[config.mk]
export PLATFORM = ihp-sg13g2
export DESIGN_NAME = hazard_stall_controller_flat
export DESIGN_NICKNAME = d
export VERILOG_FILES = /design/src/rtl/hazard_pkg.sv /design/src/rtl/hazard_stall_controller_if.sv /design/src/rtl/sat_counter.sv /design/src/rtl/hazard_stall_controller.sv /design/src/flat_wrapper.sv
export SDC_FILE = /design/constraint.sdc
export NUM_CORES = 1
export LEC_CHECK = 0
export ABC_AREA = 0
export ABC_CLOCK_PERIOD_IN_PS = 3350
export BUFFER_PORTS_ARGS = -buffer_cell sg13g2_buf_2
export CORE_MARGIN = 17
export CORE_UTILIZATION = 40
export CTS_BUF_LIST = sg13g2_buf_16
export DETAILED_ROUTE_END_ITERATION = 7
export HOLD_SLACK_MARGIN = 0.12
export PLACE_DENSITY = 0.68
export SKIP_CTS_REPAIR_TIMING = 1
export SLEW_MARGIN = 20
export SYNTH_ARGS = -nofsm -noshare
export SYNTH_HDL_FRONTEND = slang
export SYNTH_SLANG_ARGS = --single-unit
[constraint.sdc]
create_clock -name clk -period 3.35 [get_ports clk]
set_input_delay 0.5025 -clock clk [delete_from_list [all_inputs] [get_ports clk]]
set_output_delay 0.5025 -clock clk [all_outputs]
set_load 0.05 [all_outputs]
[src/rtl/hazard_pkg.sv]
// Shared definitions for the pipeline hazard/stall controller.
//   state_e   : controller FSM states
//   RegAddrW  : default register index width
//   RemainW   : width of the remaining-stall-cycles counter
//   RegX0     : index of the hard-wired zero register
package hazard_pkg;

  typedef enum logic [0:0] {
    StIdle,
    StStall
  } state_e;

  localparam int unsigned RegAddrW = 5;
  localparam int unsigned RemainW  = 4;

  localparam logic [RegAddrW-1:0] RegX0 = '0;

endpackage

[src/rtl/hazard_stall_controller_if.sv]
// Bundle between the decode/EX/memory stages and the hazard controller.
//   Inputs to the controller : load-in-EX info, decode operands and use flags,
//                              taken branch, data-memory busy, counter clear.
//   Outputs of the controller: pipeline register write enables, bubble select,
//                              IF/ID flush, stall and flush performance counters.
// master = the pipeline side driving hazard info, slave = the controller.
interface hazard_stall_controller_if #(
  parameter int unsigned REG_ADDR_W = 5,
  parameter int unsigned CNT_W      = 32
);

  logic                  id_ex_mem_read;
  logic [REG_ADDR_W-1:0] id_ex_rd;
  logic [REG_ADDR_W-1:0] if_id_rs1;
  logic [REG_ADDR_W-1:0] if_id_rs2;
  logic                  if_id_rs1_used;
  logic                  if_id_rs2_used;
  logic                  ex_branch_taken;
  logic                  dmem_busy;
  logic                  perf_clear;

  logic                  pc_write;
  logic                  if_id_write;
  logic                  id_ex_write;
  logic                  mux_control;
  logic                  if_id_flush;
  logic [CNT_W-1:0]      stall_count;
  logic [CNT_W-1:0]      flush_count;

  modport master (
    output id_ex_mem_read, id_ex_rd, if_id_rs1, if_id_rs2, if_id_rs1_used, if_id_rs2_used,
           ex_branch_taken, dmem_busy, perf_clear,
    input  pc_write, if_id_write, id_ex_write, mux_control, if_id_flush, stall_count,
           flush_count
  );

  modport slave (
    input  id_ex_mem_read, id_ex_rd, if_id_rs1, if_id_rs2, if_id_rs1_used, if_id_rs2_used,
           ex_branch_taken, dmem_busy, perf_clear,
    output pc_write, if_id_write, id_ex_write, mux_control, if_id_flush, stall_count,
           flush_count
  );

endinterface

[src/rtl/sat_counter.sv]
// Saturating up-counter with synchronous clear.
//   clk, rst_n : clock, synchronous active-low reset (clears to zero)
//   inc        : count up by one this cycle (ignored once all-ones)
//   clr        : clear to zero at the next edge; wins over inc
//   value      : current count
module sat_counter #(
  parameter int unsigned W = 32
) (
  input  logic         clk,
  input  logic         rst_n,
  input  logic         inc,
  input  logic         clr,
  output logic [W-1:0] value
);

  logic [W-1:0] value_q, value_d;

  always_comb begin
    value_d = value_q;
    if (clr) begin
      value_d = '0;
    end else if (inc && (value_q != '1)) begin
      value_d = value_q + W'(1);
    end
  end

  always_ff @(posedge clk) begin
    if (!rst_n) begin
      value_q <= '0;
    end else begin
      value_q <= value_d;
    end
  end

  assign value = value_q;

endmodule

[src/rtl/hazard_stall_controller.sv]
// Pipeline hazard/stall controller for the 5-stage core.
//   clk, rst_n : clock, synchronous active-low reset
//   bus        : slave side of hazard_stall_controller_if (hazard inputs,
//                write enables, bubble/flush controls, perf counters)
// Priority of actions each cycle: reset > dmem freeze > branch flush >
// load-use stall > normal flow. Outputs are Mealy (zero-cycle response).
module hazard_stall_controller
  import hazard_pkg::*;
#(
  parameter int unsigned REG_ADDR_W        = RegAddrW,
  parameter int unsigned LOAD_STALL_CYCLES = 1,
  parameter int unsigned CNT_W             = 32
) (
  input  logic                      clk,
  input  logic                      rst_n,
  hazard_stall_controller_if.slave  bus
);

  localparam logic [RemainW-1:0] RemainInit = RemainW'(LOAD_STALL_CYCLES - 1);

  state_e               state_q, state_d;
  logic [RemainW-1:0]   remain_q, remain_d;
  logic                 hazard;
  logic                 stall_inc;
  logic                 flush_inc;
  logic                 cnt_clr;

  // Load in EX whose destination is read by the instruction in decode; x0 never hazards.
  assign hazard = bus.id_ex_mem_read
                & (bus.id_ex_rd != REG_ADDR_W'(RegX0))
                & ((bus.if_id_rs1_used & (bus.id_ex_rd == bus.if_id_rs1))
                 | (bus.if_id_rs2_used & (bus.id_ex_rd == bus.if_id_rs2)));

  always_comb begin
    state_d         = state_q;
    remain_d        = remain_q;
    stall_inc       = 1'b0;
    flush_inc       = 1'b0;
    bus.pc_write    = 1'b1;
    bus.if_id_write = 1'b1;
    bus.id_ex_write = 1'b1;
    bus.mux_control = 1'b0;
    bus.if_id_flush = 1'b0;

    if (!rst_n) begin
      // Fill the pipeline with bubbles while in reset.
      bus.pc_write    = 1'b0;
      bus.if_id_write = 1'b0;
      bus.id_ex_write = 1'b1;
      bus.mux_control = 1'b1;
      bus.if_id_flush = 1'b1;
    end else if (bus.dmem_busy) begin
      // Freeze: EX keeps presenting a pending branch, so the flush is taken afterwards.
      bus.pc_write    = 1'b0;
      bus.if_id_write = 1'b0;
      bus.id_ex_write = 1'b0;
    end else if (bus.ex_branch_taken) begin
      bus.mux_control = 1'b1;
      bus.if_id_flush = 1'b1;
      state_d         = StIdle;
      remain_d        = '0;
      flush_inc       = 1'b1;
    end else if ((state_q == StStall) || hazard) begin
      bus.pc_write    = 1'b0;
      bus.if_id_write = 1'b0;
      bus.mux_control = 1'b1;
      stall_inc       = 1'b1;
      if (state_q == StIdle) begin
        if (LOAD_STALL_CYCLES > 1) begin
          state_d  = StStall;
          remain_d = RemainInit;
        end
      end else if (remain_q <= RemainW'(1)) begin
        state_d  = StIdle;
        remain_d = '0;
      end else begin
        remain_d = remain_q - RemainW'(1);
      end
    end
  end

  always_ff @(posedge clk) begin
    if (!rst_n) begin
      state_q  <= StIdle;
      remain_q <= '0;
    end else begin
      state_q  <= state_d;
      remain_q <= remain_d;
    end
  end

  assign cnt_clr = bus.perf_clear;

  sat_counter #(
    .W (CNT_W)
  ) u_stall_cnt (
    .clk   (clk),
    .rst_n (rst_n),
    .inc   (stall_inc),
    .clr   (cnt_clr),
    .value (bus.stall_count)
  );

  sat_counter #(
    .W (CNT_W)
  ) u_flush_cnt (
    .clk   (clk),
    .rst_n (rst_n),
    .inc   (flush_inc),
    .clr   (cnt_clr),
    .value (bus.flush_count)
  );

endmodule

[src/flat_wrapper.sv]
// flat-port wrapper written by rule: the top's interface ports become plain ports
module hazard_stall_controller_flat import hazard_pkg::*;
#(
  parameter int unsigned REG_ADDR_W        = RegAddrW,
  parameter int unsigned LOAD_STALL_CYCLES = 1,
  parameter int unsigned CNT_W             = 32
)
  (clk, rst_n, bus_id_ex_mem_read, bus_id_ex_rd, bus_if_id_rs1, bus_if_id_rs2, bus_if_id_rs1_used, bus_if_id_rs2_used, bus_ex_branch_taken, bus_dmem_busy, bus_perf_clear, bus_pc_write, bus_if_id_write, bus_id_ex_write, bus_mux_control, bus_if_id_flush, bus_stall_count, bus_flush_count);
  hazard_stall_controller_if #(.REG_ADDR_W(REG_ADDR_W), .CNT_W(CNT_W)) bus_i ();
  input  logic clk;
  input  logic rst_n;
  input wire logic [$bits(bus_i.id_ex_mem_read)-1:0] bus_id_ex_mem_read;
  input wire logic [$bits(bus_i.id_ex_rd)-1:0] bus_id_ex_rd;
  input wire logic [$bits(bus_i.if_id_rs1)-1:0] bus_if_id_rs1;
  input wire logic [$bits(bus_i.if_id_rs2)-1:0] bus_if_id_rs2;
  input wire logic [$bits(bus_i.if_id_rs1_used)-1:0] bus_if_id_rs1_used;
  input wire logic [$bits(bus_i.if_id_rs2_used)-1:0] bus_if_id_rs2_used;
  input wire logic [$bits(bus_i.ex_branch_taken)-1:0] bus_ex_branch_taken;
  input wire logic [$bits(bus_i.dmem_busy)-1:0] bus_dmem_busy;
  input wire logic [$bits(bus_i.perf_clear)-1:0] bus_perf_clear;
  output wire logic [$bits(bus_i.pc_write)-1:0] bus_pc_write;
  output wire logic [$bits(bus_i.if_id_write)-1:0] bus_if_id_write;
  output wire logic [$bits(bus_i.id_ex_write)-1:0] bus_id_ex_write;
  output wire logic [$bits(bus_i.mux_control)-1:0] bus_mux_control;
  output wire logic [$bits(bus_i.if_id_flush)-1:0] bus_if_id_flush;
  output wire logic [$bits(bus_i.stall_count)-1:0] bus_stall_count;
  output wire logic [$bits(bus_i.flush_count)-1:0] bus_flush_count;
  assign bus_i.id_ex_mem_read = bus_id_ex_mem_read;
  assign bus_i.id_ex_rd = bus_id_ex_rd;
  assign bus_i.if_id_rs1 = bus_if_id_rs1;
  assign bus_i.if_id_rs2 = bus_if_id_rs2;
  assign bus_i.if_id_rs1_used = bus_if_id_rs1_used;
  assign bus_i.if_id_rs2_used = bus_if_id_rs2_used;
  assign bus_i.ex_branch_taken = bus_ex_branch_taken;
  assign bus_i.dmem_busy = bus_dmem_busy;
  assign bus_i.perf_clear = bus_perf_clear;
  assign bus_pc_write = bus_i.pc_write;
  assign bus_if_id_write = bus_i.if_id_write;
  assign bus_id_ex_write = bus_i.id_ex_write;
  assign bus_mux_control = bus_i.mux_control;
  assign bus_if_id_flush = bus_i.if_id_flush;
  assign bus_stall_count = bus_i.stall_count;
  assign bus_flush_count = bus_i.flush_count;
  hazard_stall_controller #(.REG_ADDR_W(REG_ADDR_W), .LOAD_STALL_CYCLES(LOAD_STALL_CYCLES), .CNT_W(CNT_W)) u_core (.clk(clk), .rst_n(rst_n), .bus(bus_i));
endmodule
Yosys cells after proc, flatten, opt, wreduce, memory -nomap -nowiden --
Index checks and enable logic that the tools add are counted. Widths: inputs -> output; s select.
Storage, ports and cells: flip-flop bits (word level) 69, input bits 23, output and inout bits 69, word-level logic and storage cells 53
Cells by class: $add $sub $neg 3, magnitude comparators 1, eq/ne operators 4, muxes and demuxes 25, bitwise operators 7, reduce and logical (&&, ||, !) cells 9
Operators with widths (number):
- $add 32x1->32 const B | 2
- $ne 32x32->1 const B | 2
- $mux 1 | 21
- $mux 4 | 4
- $eq 5x5->1 | 2
- $reduce_bool 5->1 | 1
- $and 1x1->1 | 4
- $le 4x1->1 const B | 1
- $reduce_bool 2->1 | 2
- $sub 4x1->4 const B | 1
- $reduce_and 3->1 | 1
- $logic_and 1x1->1 | 2
- $not 1->1 | 2
- $reduce_and 2->1 | 1
- $reduce_or 2->1 | 1
- $logic_or 1x1->1 | 1
- $or 1x1->1 | 1

Depth between registers and ports, before layout --
Gate-level depths: netlist of run 1.
depth after elaboration 10, depth in mapped cells 9, mapped depth without buffers 6

Modules after synthesis --
From an unflattened synthesis of run 1, not the netlist that was laid out.
Unflattened totals: cell total of the unflattened synthesis 442, area, all modules 7244.9 um2
By module, submodules not included:
- sat_counter | times used 2, cells each 192, area an instance 3220.6 um2
- hazard_stall_controller | times used 1, cells each 58, area an instance 803.7 um2

Least setup slack after synthesis of run 1 --
OpenSTA, ideal clock, no wires.
path type input -> output, from in bus_id_ex_rd[0], to out bus_pc_write, arrival time 1.444 ns, data required time 2.847 ns, path slack 1.404 ns, stages 7, path buffers 1, path through xor2_1 -> nor4_1 -> a22oi_1 -> nor2_1 -> o21ai_1 -> and2_1 -> buf_1
Between the ends: word-level cells in the longest chain between the ends 9
RTL lines:
- from (decl) | line flat_wrapper.sv:13 | input wire logic [$bits(bus_i.id_ex_rd)-1:0] bus_id_ex_rd;
- $eq 5x5->1 (on tied branches) | line hazard_stall_controller.sv:31, hazard_stall_controller.sv:32
- $and 1x1->1 (on tied branches) | line hazard_stall_controller.sv:31, hazard_stall_controller.sv:32
- $or 1x1->1 | line hazard_stall_controller.sv:32 | | (bus.if_id_rs2_used & (bus.id_ex_rd == bus.if_id_rs2)));
- $and 1x1->1 (*) | line hazard_stall_controller.sv:31 | & ((bus.if_id_rs1_used & (bus.id_ex_rd == bus.if_id_rs1))
- $logic_or 1x1->1 (*) | line hazard_stall_controller.sv:63 | end else if ((state_q == StStall) || hazard) begin
- $mux 1 (*) (4 in a row)
- to (decl) | line flat_wrapper.sv:21 | output wire logic [$bits(bus_i.pc_write)-1:0] bus_pc_write;
Mark *: on every way between the ends. The rest lies on a longest branch, timed or not.

Worst setup path after layout of run 1 --
from in bus_id_ex_rd[0], to out bus_mux_control
Between the ends: word-level cells in the longest chain between the ends 9
RTL lines:
- $eq 5x5->1 (on tied branches) | line hazard_stall_controller.sv:31, hazard_stall_controller.sv:32
- $and 1x1->1 (on tied branches) | line hazard_stall_controller.sv:31, hazard_stall_controller.sv:32
- $or 1x1->1 | line hazard_stall_controller.sv:32
- $and 1x1->1 (*) | line hazard_stall_controller.sv:31
- $logic_or 1x1->1 (*) | line hazard_stall_controller.sv:63
- $mux 1 (*) | line hazard_stall_controller.sv:63
- $mux 1 (*) | line hazard_stall_controller.sv:57 | end else if (bus.ex_branch_taken) begin
- $mux 1 (*) | line hazard_stall_controller.sv:52 | end else if (bus.dmem_busy) begin
- $mux 1 (*) | line hazard_stall_controller.sv:45 | if (!rst_n) begin
- to (decl) | line flat_wrapper.sv:24 | output wire logic [$bits(bus_i.mux_control)-1:0] bus_mux_control;
Marks and branches as above.

==> results of run 1 <==
## cell usage after synthesis, types with 8 or more instances
cell,instances
nand3_1,24
and3_1,8
buf_1,16
inv_1,18
nand4_1,23
xnor2_1,19
and2_1,16
or3_1,19
xor2_1,23
dfrbpq_1,69
nor3_1,17
nand2_1,25
nor2_1,54
a21oi_1,25
o21ai_1,28
## stage by stage
| stage | power, W | instances | worst slack (ps) | utilization | instance area (µm²) |
|---|---|---|---|---|---|
| floorplan | 0.00117 | 507 | 1400 | - | 7570 |
| global placement | 0.00119 | 589 | 1370 | 0.486 | 8280 |
| detailed placement | 0.00119 | 589 | 1300 | 0.486 | 8280 |
| CTS | 0.00225 | 617 | 1380 | 0.535 | 9110 |
| global route | 0.00229 | 617 | 1210 | 0.535 | 9110 |
| finish | 0.00223 | 617 | 1390 | 0.535 | 9110 |
## registers in the layout, indices dropped and copies added, names as in the netlist
| register | cells |
|---|---|
| u_core.remain_q | 4 |
| u_core.u_flush_cnt.value | 32 |
| u_core.state_q | 1 |
| u_core.u_stall_cnt.value | 32 |
## worst max-delay path, stage by stage
cell	delay [ps]
buf_2	70
xor2_1	100
nor4_1	220
a22oi_1	130
nor2_1	110
nor3_1	50
o21ai_1	90
buf_2	160
## worst max path at each step
stage                                  from                          end  cells after the start
6_report                    bus_id_ex_rd[0]              bus_mux_control                      8
3_3_place_gp                bus_id_ex_rd[0]  u_core.u_stall_cnt.value[7]                      9
5_1_grt        u_core.u_stall_cnt.value[23]  u_core.u_stall_cnt.value[5]                      8
4_1_cts                     bus_id_ex_rd[0]              bus_mux_control                      8
2_1_floorplan               bus_id_ex_rd[0]                 bus_pc_write                      7
3_5_place_dp                bus_id_ex_rd[0]  u_core.u_stall_cnt.value[7]                      9
## per-layer routing
layer,global-route usage,vias to the layer above,wire [µm]
Metal1,-,1839,-
Metal2,0.185,1498,7810
Metal3,0.100,45,5570
Metal4,0.000653,0,187
Metal5,0,-,0
## power groups by stage
stage          Sequential, W  Combinational (W)  Clock (W)
6_report             0.00112          0.0000627    0.00104
3_5_place_dp         0.00113          0.0000616          0
3_3_place_gp         0.00113          0.0000602          0
4_1_cts              0.00112          0.0000619    0.00106
5_1_grt              0.00112          0.0000703    0.00110
2_1_floorplan        0.00113          0.0000416          0
## cell type report
cell class	count	area (µm²)	area share
clock buffers	17	771	0.0847
inverters	18	98.0	0.0108
flip-flops and latches	69	3380	0.371
repair buffers	108	949	0.104
clock inverters	11	59.9	0.00658
multi-input cells	325	3350	0.368
tie cells	69	501	0.0550
## kinds of logic after synthesis
group,count (synthesis),share of synthesized area
DFF,69,0.477
other,1,0.00103
muxes,6,0.0154
and+or+nand+nor,219,0.294
xor gates and xnor gates,42,0.0861
AOI/OAI and AO/OA,58,0.0776
buffers and inverters,44,0.0487
==> metrics.txt, run 1 <==
antenna violations before repair=0; Pre-antenna DRT Iters=4; post-synth top area share=0.477; total global routing overflow=0; Static Leak=538 nW; failing checks=max-fanout violations; CTS root buf=buf_16; Worst Min Path Start=u_core.remain_q[3]; largest net degree at the start of global routing=17; input/output buffers=91; Tcrit/Tclk final=0.584; most common cell after layout, fill and taps aside=buf_2; Initial Util=0.416; post-synthesis average cell area=16.1 µm²; f_max=511 MHz; setup TNS=0 ps; worst min path class=register to register; Worst Reg2Reg Path Length in Cells=8; die area=27,900 µm²; Area Growth Syn to Fin=28.6%; critical path class=input port to output pin; status=finished, violations left; vias per cell=5.48; clock share of power=0.469; Worst-Skew Late Latency=220 ps; Power Dens Cells=245 nW/µm²; reg2reg setup slack=1500 ps; H-tree Lvls=4; CP Max Fanout=3; register bit total from synthesis=69; clock buffer count from CTS=17; clk buf depth=2; Final ANT Viol Nets=0; wire length per cell=22.0 µm; # clock sinks=69; crit end category=output pin; worst slew pin tran=345 ps; Critical Path AT=1450 ps; Post-Synthesis Cells=439; via count=3,382; Final Wtd Congestion=0.508; final setup vio count=0; antenna cells=0; switching portion of total power=0.155; YS warnings=1; Slew Viols, Final=0; nets=631; startpoint types=input port; clock-pin slew on the worst setup and hold paths=20 ps; R2R Path End=u_core.u_stall_cnt.value[7]; drt total wl=13,600 µm; Min-Delay Path Depth=1; fill cell count=986; post-synth top area cell=dfrbpq_1; RSZ-0062 raised after global routing=no; Internal=0.00188 W; VDD IR max=2.17 mV; proportion of layout cells with a drive suffix above 1=0.190; max-fanout violation count=1; area of the core=17,000 µm²; Flop pwr share=0.503; commonest cells after routing, fill and taps aside=91 x buf_2, 69 x dfrbpq_1, 69 x tiehi; io pins=92; row count=34; Hold Path Sink=u_core.remain_q[3]; Combinational Power Share=0.028; Post-Synthesis Cell Area=7080 µm²; Cell variety after synth=35; Max Clock Skew=12.6 ps; first-pass GRT wire length=22,200 µm; DR iter-0 viols=137; worst endpoint required time=2850 ps; DRC errors left=0; Final Critical Period=1960 ps; Net Sw Power=0.000346 W; CTS tree=built; Slew HR=0.863; hpwl dp=10,600 µm; TAP cells=0; Max Cap Viol=0; all-layer global routing usage=0.0689; Seq/Total Area, Yosys=0.477; main area contributors after synthesis=dfrbpq_1 48%, nor2_1 5.5%, xor2_1 4.7%, xnor2_1 3.9%, o21ai_1 3.6%; Die W=167 µm; final hold vios=0; number of global-route vias before repair=3,451; Most used DFF post-synth=dfrbpq_1; Worst Hold Slack=287 ps; R2R Path Start=u_core.u_stall_cnt.value[23]; chip height=167 µm
Power figures use the tool's default switching activity.
==> run 2, diff against run 1 <==
ABC_CLOCK_PERIOD_IN_PS = 1900   (was 3350)
clock period = 1.9 ns   (was 3.35 ns; I/O delays follow)
==> run 2 against run 1 <==
Sequential power grew 77%; critical path depth shrank 1; sequential share of layout area shrank 0.21 points; power grew 76%; largest cell class unchanged; the flow still finishes with violations (max-fanout violations); cell area grew 0.58%; critical endpoint is now u_core.u_stall_cnt.value[25]; largest power group unchanged.
==> metrics.txt, run 2 (synthesis gave the netlist of run 1 again) <==
Metal3 GRT Util=0.101 (+0.000617); nets=638 (+1.1%); Placed Cells=596 (+1.2%); RSZ-0062 raised after global routing=no; clk buf depth=2 (unchanged); R2R Path Start=u_core.u_stall_cnt.value[4]; Overall Power=0.00392 W (+76%); chip height=167 µm (unchanged); wire length per cell=21.5 µm (-2.2%); Max Cap Viol=0 (unchanged); Power Dens Cells=429 nW/µm² (+75%); Metal2 Usage GRT=0.179 (-0.00620); max-fanout violation count=1 (unchanged); via count=3,346 (-1.1%); crit end category=register; commonest cells after routing, fill and taps aside=92 x buf_2, 69 x dfrbpq_1, 69 x tiehi; CTS root buf=buf_16; failing checks=max-fanout violations; Worst-Skew Late Latency=220 ps (about the same); all-layer global routing usage=0.0676 (-0.00131); Hold Path Sink=u_core.remain_q[3]; DR iter-0 viols=193 (+41%); hpwl dp=10,500 µm (-1.0%); worst slew pin tran=355 ps (+10.1 ps); Static Leak=540 nW (+0.22%); input/output buffers=91 (unchanged); f_max=603 MHz; largest net degree at the start of global routing=17 (unchanged); CTS tree=built; final setup vio count=0 (unchanged); area of the core=17,000 µm² (unchanged); status=finished, violations left; Worst Reg2Reg Path Length in Cells=7 (-1); startpoint types=register; first-pass GRT wire length=21,700 µm (-2.6%); R2R Path End=u_core.u_stall_cnt.value[25]; Slew Viols, Final=0 (unchanged); setup TNS=0 ps (unchanged); antenna cells=0 (unchanged); Initial Util=0.416 (unchanged); worst min path class=register to register; # clock sinks=69 (unchanged); reg2reg setup slack=240 ps (-1260 ps); final hold vios=0 (unchanged); Final Wtd Congestion=0.509 (+0.24%); Area Growth Syn to Fin=29.4%; Pre-antenna DRT Iters=4 (unchanged); Final ANT Viol Nets=0 (unchanged); TAP cells=0 (unchanged); CP Max Fanout=8 (+5); Slew HR=0.859 (-0.00402); number of global-route vias before repair=3,469 (+0.52%); critical-path cell list=nand4_1 -> nor4_2 -> and4_1 -> nand3b_1 -> buf_1 -> or3_1 -> a21oi_2; row count=34 (unchanged); H-tree Lvls=4 (unchanged); total global routing overflow=0 (unchanged); critical path's largest stage delay=240 ps (+20 ps); fill cell count=963 (-2.3%); Non-Filler Instances=624 (+1.1%); drt total wl=13,400 µm (-1.1%); Final Critical Period=1660 ps; worst endpoint required time=1990 ps (-860 ps); io pins=92 (unchanged); Tcrit/Tclk final=0.873; antenna violations before repair=0 (unchanged); clock buffer count from CTS=17 (unchanged); GRT busiest layer=Metal2; Critical-path top delay cell=dfrbpq_1; vias per cell=5.36 (-2.2%); Max Clock Skew=9.09 ps (-3.52 ps); critical path class=register to register; DRC errors left=0 (unchanged); Worst Hold Slack=287 ps (-0.375 ps); Worst Min Path Start=u_core.remain_q[3]; proportion of layout cells with a drive suffix above 1=0.189 (-0.000525); Die W=167 µm (unchanged); Min-Delay Path Depth=1 (unchanged); die area=27,900 µm² (unchanged); most common cell after layout, fill and taps aside=buf_2; clock-pin slew on the worst setup and hold paths=20 ps (about the same); Critical Path AT=1740 ps (+290 ps); VDD IR max=5.78 mV (+170%); GR Layer Usage Metal4=0 (-0.000653)
-- run 2: how the worst max path moves through the flow --
stage	start	to	slack (ps)	cells after the start
final	u_core.u_stall_cnt.value[4]	u_core.u_stall_cnt.value[25]	240	7
after global routing	u_core.u_stall_cnt.value[5]	u_core.u_stall_cnt.value[25]	60	7
after CTS	u_core.u_stall_cnt.value[4]	u_core.u_stall_cnt.value[25]	230	7
after detailed placement	bus_id_ex_rd[4]	u_core.u_stall_cnt.value[6]	200	9
after global placement	bus_id_ex_rd[0]	u_core.u_stall_cnt.value[25]	250	8
after floorplan	u_core.u_stall_cnt.value[1]	u_core.u_stall_cnt.value[27]	360	7
-- run 2: cell type report --
type / count / area (µm²) / area share
Clock buffer: 17 / 771 / 0.0842
Clock inverter: 11 / 59.9 / 0.00654
Inverter: 18 / 98.0 / 0.0107
Multi-Input combinational cell: 325 / 3350 / 0.365
Sequential cell: 69 / 3380 / 0.369
Tie cell: 69 / 501 / 0.0547
Timing Repair Buffer: 115 / 1000 / 0.109
-- run 2: metrics by stage --
| stage | area, µm² | setup slack, ps | util |
|---|---|---|---|
| final | 9160 | 242 | 0.538 |
| after global routing | 9160 | 62.2 | 0.538 |
| after CTS | 9160 | 234 | 0.538 |
| after detailed placement | 8330 | 195 | 0.489 |
| after global placement | 8330 | 246 | 0.489 |
| after floorplan | 7570 | 359 | - |
-- run 2: critical path: cells and delay by family (launching register included) --
kind / cells / cell delay [ps]
DFF: 1 / 240
buffers and inverters: 1 / 190
AOI/OAI and AO/OA: 1 / 70
and+or+nand+nor: 5 / 1030
-- run 2: routing by layer --
metal	share of wire	up-vias	routed length [µm]
Metal5	0	-	0
Metal1	-	1859	-
Metal2	0.57	1462	7660
Metal4	0.0077	0	103
Metal3	0.42	25	5660
-- run 2: report_power, final --
group          switching [W]  internal, W
Sequential        0.00000261      0.00198
Clock               0.000530      0.00131
Combinational      0.0000718    0.0000393
Total               0.000605      0.00332
==> run 3, diff against run 2 <==
ABC_CLOCK_PERIOD_IN_PS = 1380   (was 1900)
GPL_ROUTABILITY_DRIVEN = 1   (was not set)
PLACE_DENSITY = 0.7   (was 0.68)
clock period = 1.38 ns   (was 1.9 ns; I/O delays follow)
==> run 3 against run 2 <==
The run ends with max-fanout violations, negative setup slack unresolved; critical path depth unchanged; wire length up 9.7%; first-iteration DRC count down 11%; combinational power up 51%; die area unchanged; largest power group unchanged.
==> metrics.txt, run 3 (synthesis gave the netlist of run 1 again) <==
Pre-antenna DRT Iters=4 (unchanged); number of global-route vias before repair=3,868 (+12%); input/output buffers=91 (unchanged); R2R Path End=u_core.u_stall_cnt.value[30]; clk buf depth=2 (unchanged); startpoint types=register; antenna violations before repair=0 (unchanged); Final Critical Period=1390 ps (-268 ps); launch point of the worst path=u_core.u_stall_cnt.value[17]; first-pass GRT wire length=23,700 µm (+9.5%); Max Clock Skew=8.81 ps (-0.276 ps); chip height=167 µm (unchanged); critical path class=register to register; Area Growth Syn to Fin=43.5%; Max Cap Viol=0 (unchanged); worst min path class=register to register; RSZ-0062 raised after global routing=yes; f_max=719 MHz (+19%); crit end category=register; Final ANT Viol Nets=0 (unchanged); final core occ=0.597 (+0.0586); VDD IR max=8.27 mV (+43%); most common cell after layout, fill and taps aside=buf_2; Critical Path End=u_core.u_stall_cnt.value[30]; row count=34 (unchanged); Placed Cells=671 (+13%); Initial Util=0.416 (unchanged); worst endpoint required time=1470 ps (-520 ps); Non-Filler Instances=717 (+15%); Slew Viols, Final=0 (unchanged); final hold vios=0 (unchanged); final setup vio count=3 (+3); area of the core=17,000 µm² (unchanged); failing checks=max-fanout violations, negative setup slack; Static Leak=482 nW (-11%); proportion of layout cells with a drive suffix above 1=0.258 (+0.0689); status=finished, violations left; worst slew pin tran=284 ps (-71.1 ps); Tcrit/Tclk final=1.01 (+0.135); Die W=167 µm (unchanged); die area=27,900 µm² (unchanged); vias per cell=5.13 (-4.3%); CTS root buf=buf_16; total global routing overflow=0 (unchanged); CP Max Fanout=4 (-4); clock-pin slew on the worst setup and hold paths=20 ps (about the same); CTS tree=built; commonest cells after routing, fill and taps aside=97 x buf_2, 95 x buf_1, 69 x tiehi; Final Wtd Congestion=0.507 (-0.45%); Worst-Skew Late Latency=210 ps (about the same); Slew HR=0.887 (+0.0284); Worst Reg2Reg Path Length in Cells=7 (unchanged); DRC errors left=0 (unchanged); # clock sinks=69 (unchanged); io pins=92 (unchanged); H-tree Lvls=4 (unchanged); hpwl dp=11,700 µm (+12%); TAP cells=0 (unchanged); Power Dens Cells=535 nW/µm² (+25%); worst setup margin=-9.99 ps (-252 ps); max-fanout violation count=1 (unchanged); reg2reg setup slack=-10 ps (-250 ps); antenna cells=0 (unchanged); drt total wl=14,700 µm (+9.7%); largest net degree at the start of global routing=17 (unchanged); clock buffer count from CTS=17 (unchanged); all-layer global routing usage=0.0725 (+0.00487); via count=3,680 (+10%); R2R Path Start=u_core.u_stall_cnt.value[17]; Critical Path AT=1480 ps (-260 ps); wire length per cell=20.5 µm (-4.5%); nets=727 (+14%); DR iter-0 viols=171 (-11%)
==> run 3: final cells by class <==
| class | count | area (µm²) |
|---|---|---|
| timing repair buffer | 204 | 1800 |
| fill | 946 | 6870 |
| clock buffer | 17 | 771 |
| tie | 69 | 501 |
| sequential | 69 | 3440 |
| multi-input combinational | 325 | 3470 |
| inverter | 18 | 98.0 |
| clock inverter | 15 | 81.6 |
==> run 3: critical path, stage by stage, from the launching register on <==
cell      delay [ps]
dfrbpq_1         190
nand4_1          210
nor2_1           160
buf_1            120
nand3_1          140
nor3_2           160
nand3_1          120
mux2_1           150
==> run 3: worst min path at each step <==
stage / to / cells after the start / startpoint / slack (ps)
floorplan: u_core.remain_q[3] / 1 / u_core.remain_q[3] / 260
global placement: u_core.remain_q[3] / 1 / u_core.remain_q[3] / 280
detailed placement: u_core.remain_q[3] / 1 / u_core.remain_q[3] / 280
CTS: u_core.remain_q[3] / 1 / u_core.remain_q[3] / 280
global route: u_core.remain_q[3] / 1 / u_core.remain_q[3] / 310
finish: u_core.remain_q[3] / 1 / u_core.remain_q[3] / 280
==> run 3: report_power, final <==
| group | switching [W] | total (W) | internal, W |
|---|---|---|---|
| registers | 0.00000311 | 0.00273 | 0.00272 |
| logic | 0.000106 | 0.000168 | 0.0000615 |
| clock network | 0.000729 | 0.00254 | 0.00181 |
==> run 3: metrics by stage <==
stage                     worst slack [ps]  power [W]  TNS (ps)  hold slack (ps)  cell area (µm²)
after floorplan                      -38.2    0.00285      -210              262             7630
after global placement                -100    0.00290     -2190              276             9020
after detailed placement              -139    0.00291     -3210              277             9020
after CTS                            -26.5    0.00547     -69.1              284             9870
after global routing                  -119    0.00559     -1650              308            10200
final                                -9.99    0.00543     -19.7              281            10200
==> run 3: routing by layer <==
metal / track usage / vias up / wire, µm
Metal1: - / 2041 / -
Metal2: 0.191 / 1598 / 8400
Metal3: 0.109 / 41 / 6100
Metal4: 0 / 0 / 229
Metal5: 0 / - / 0
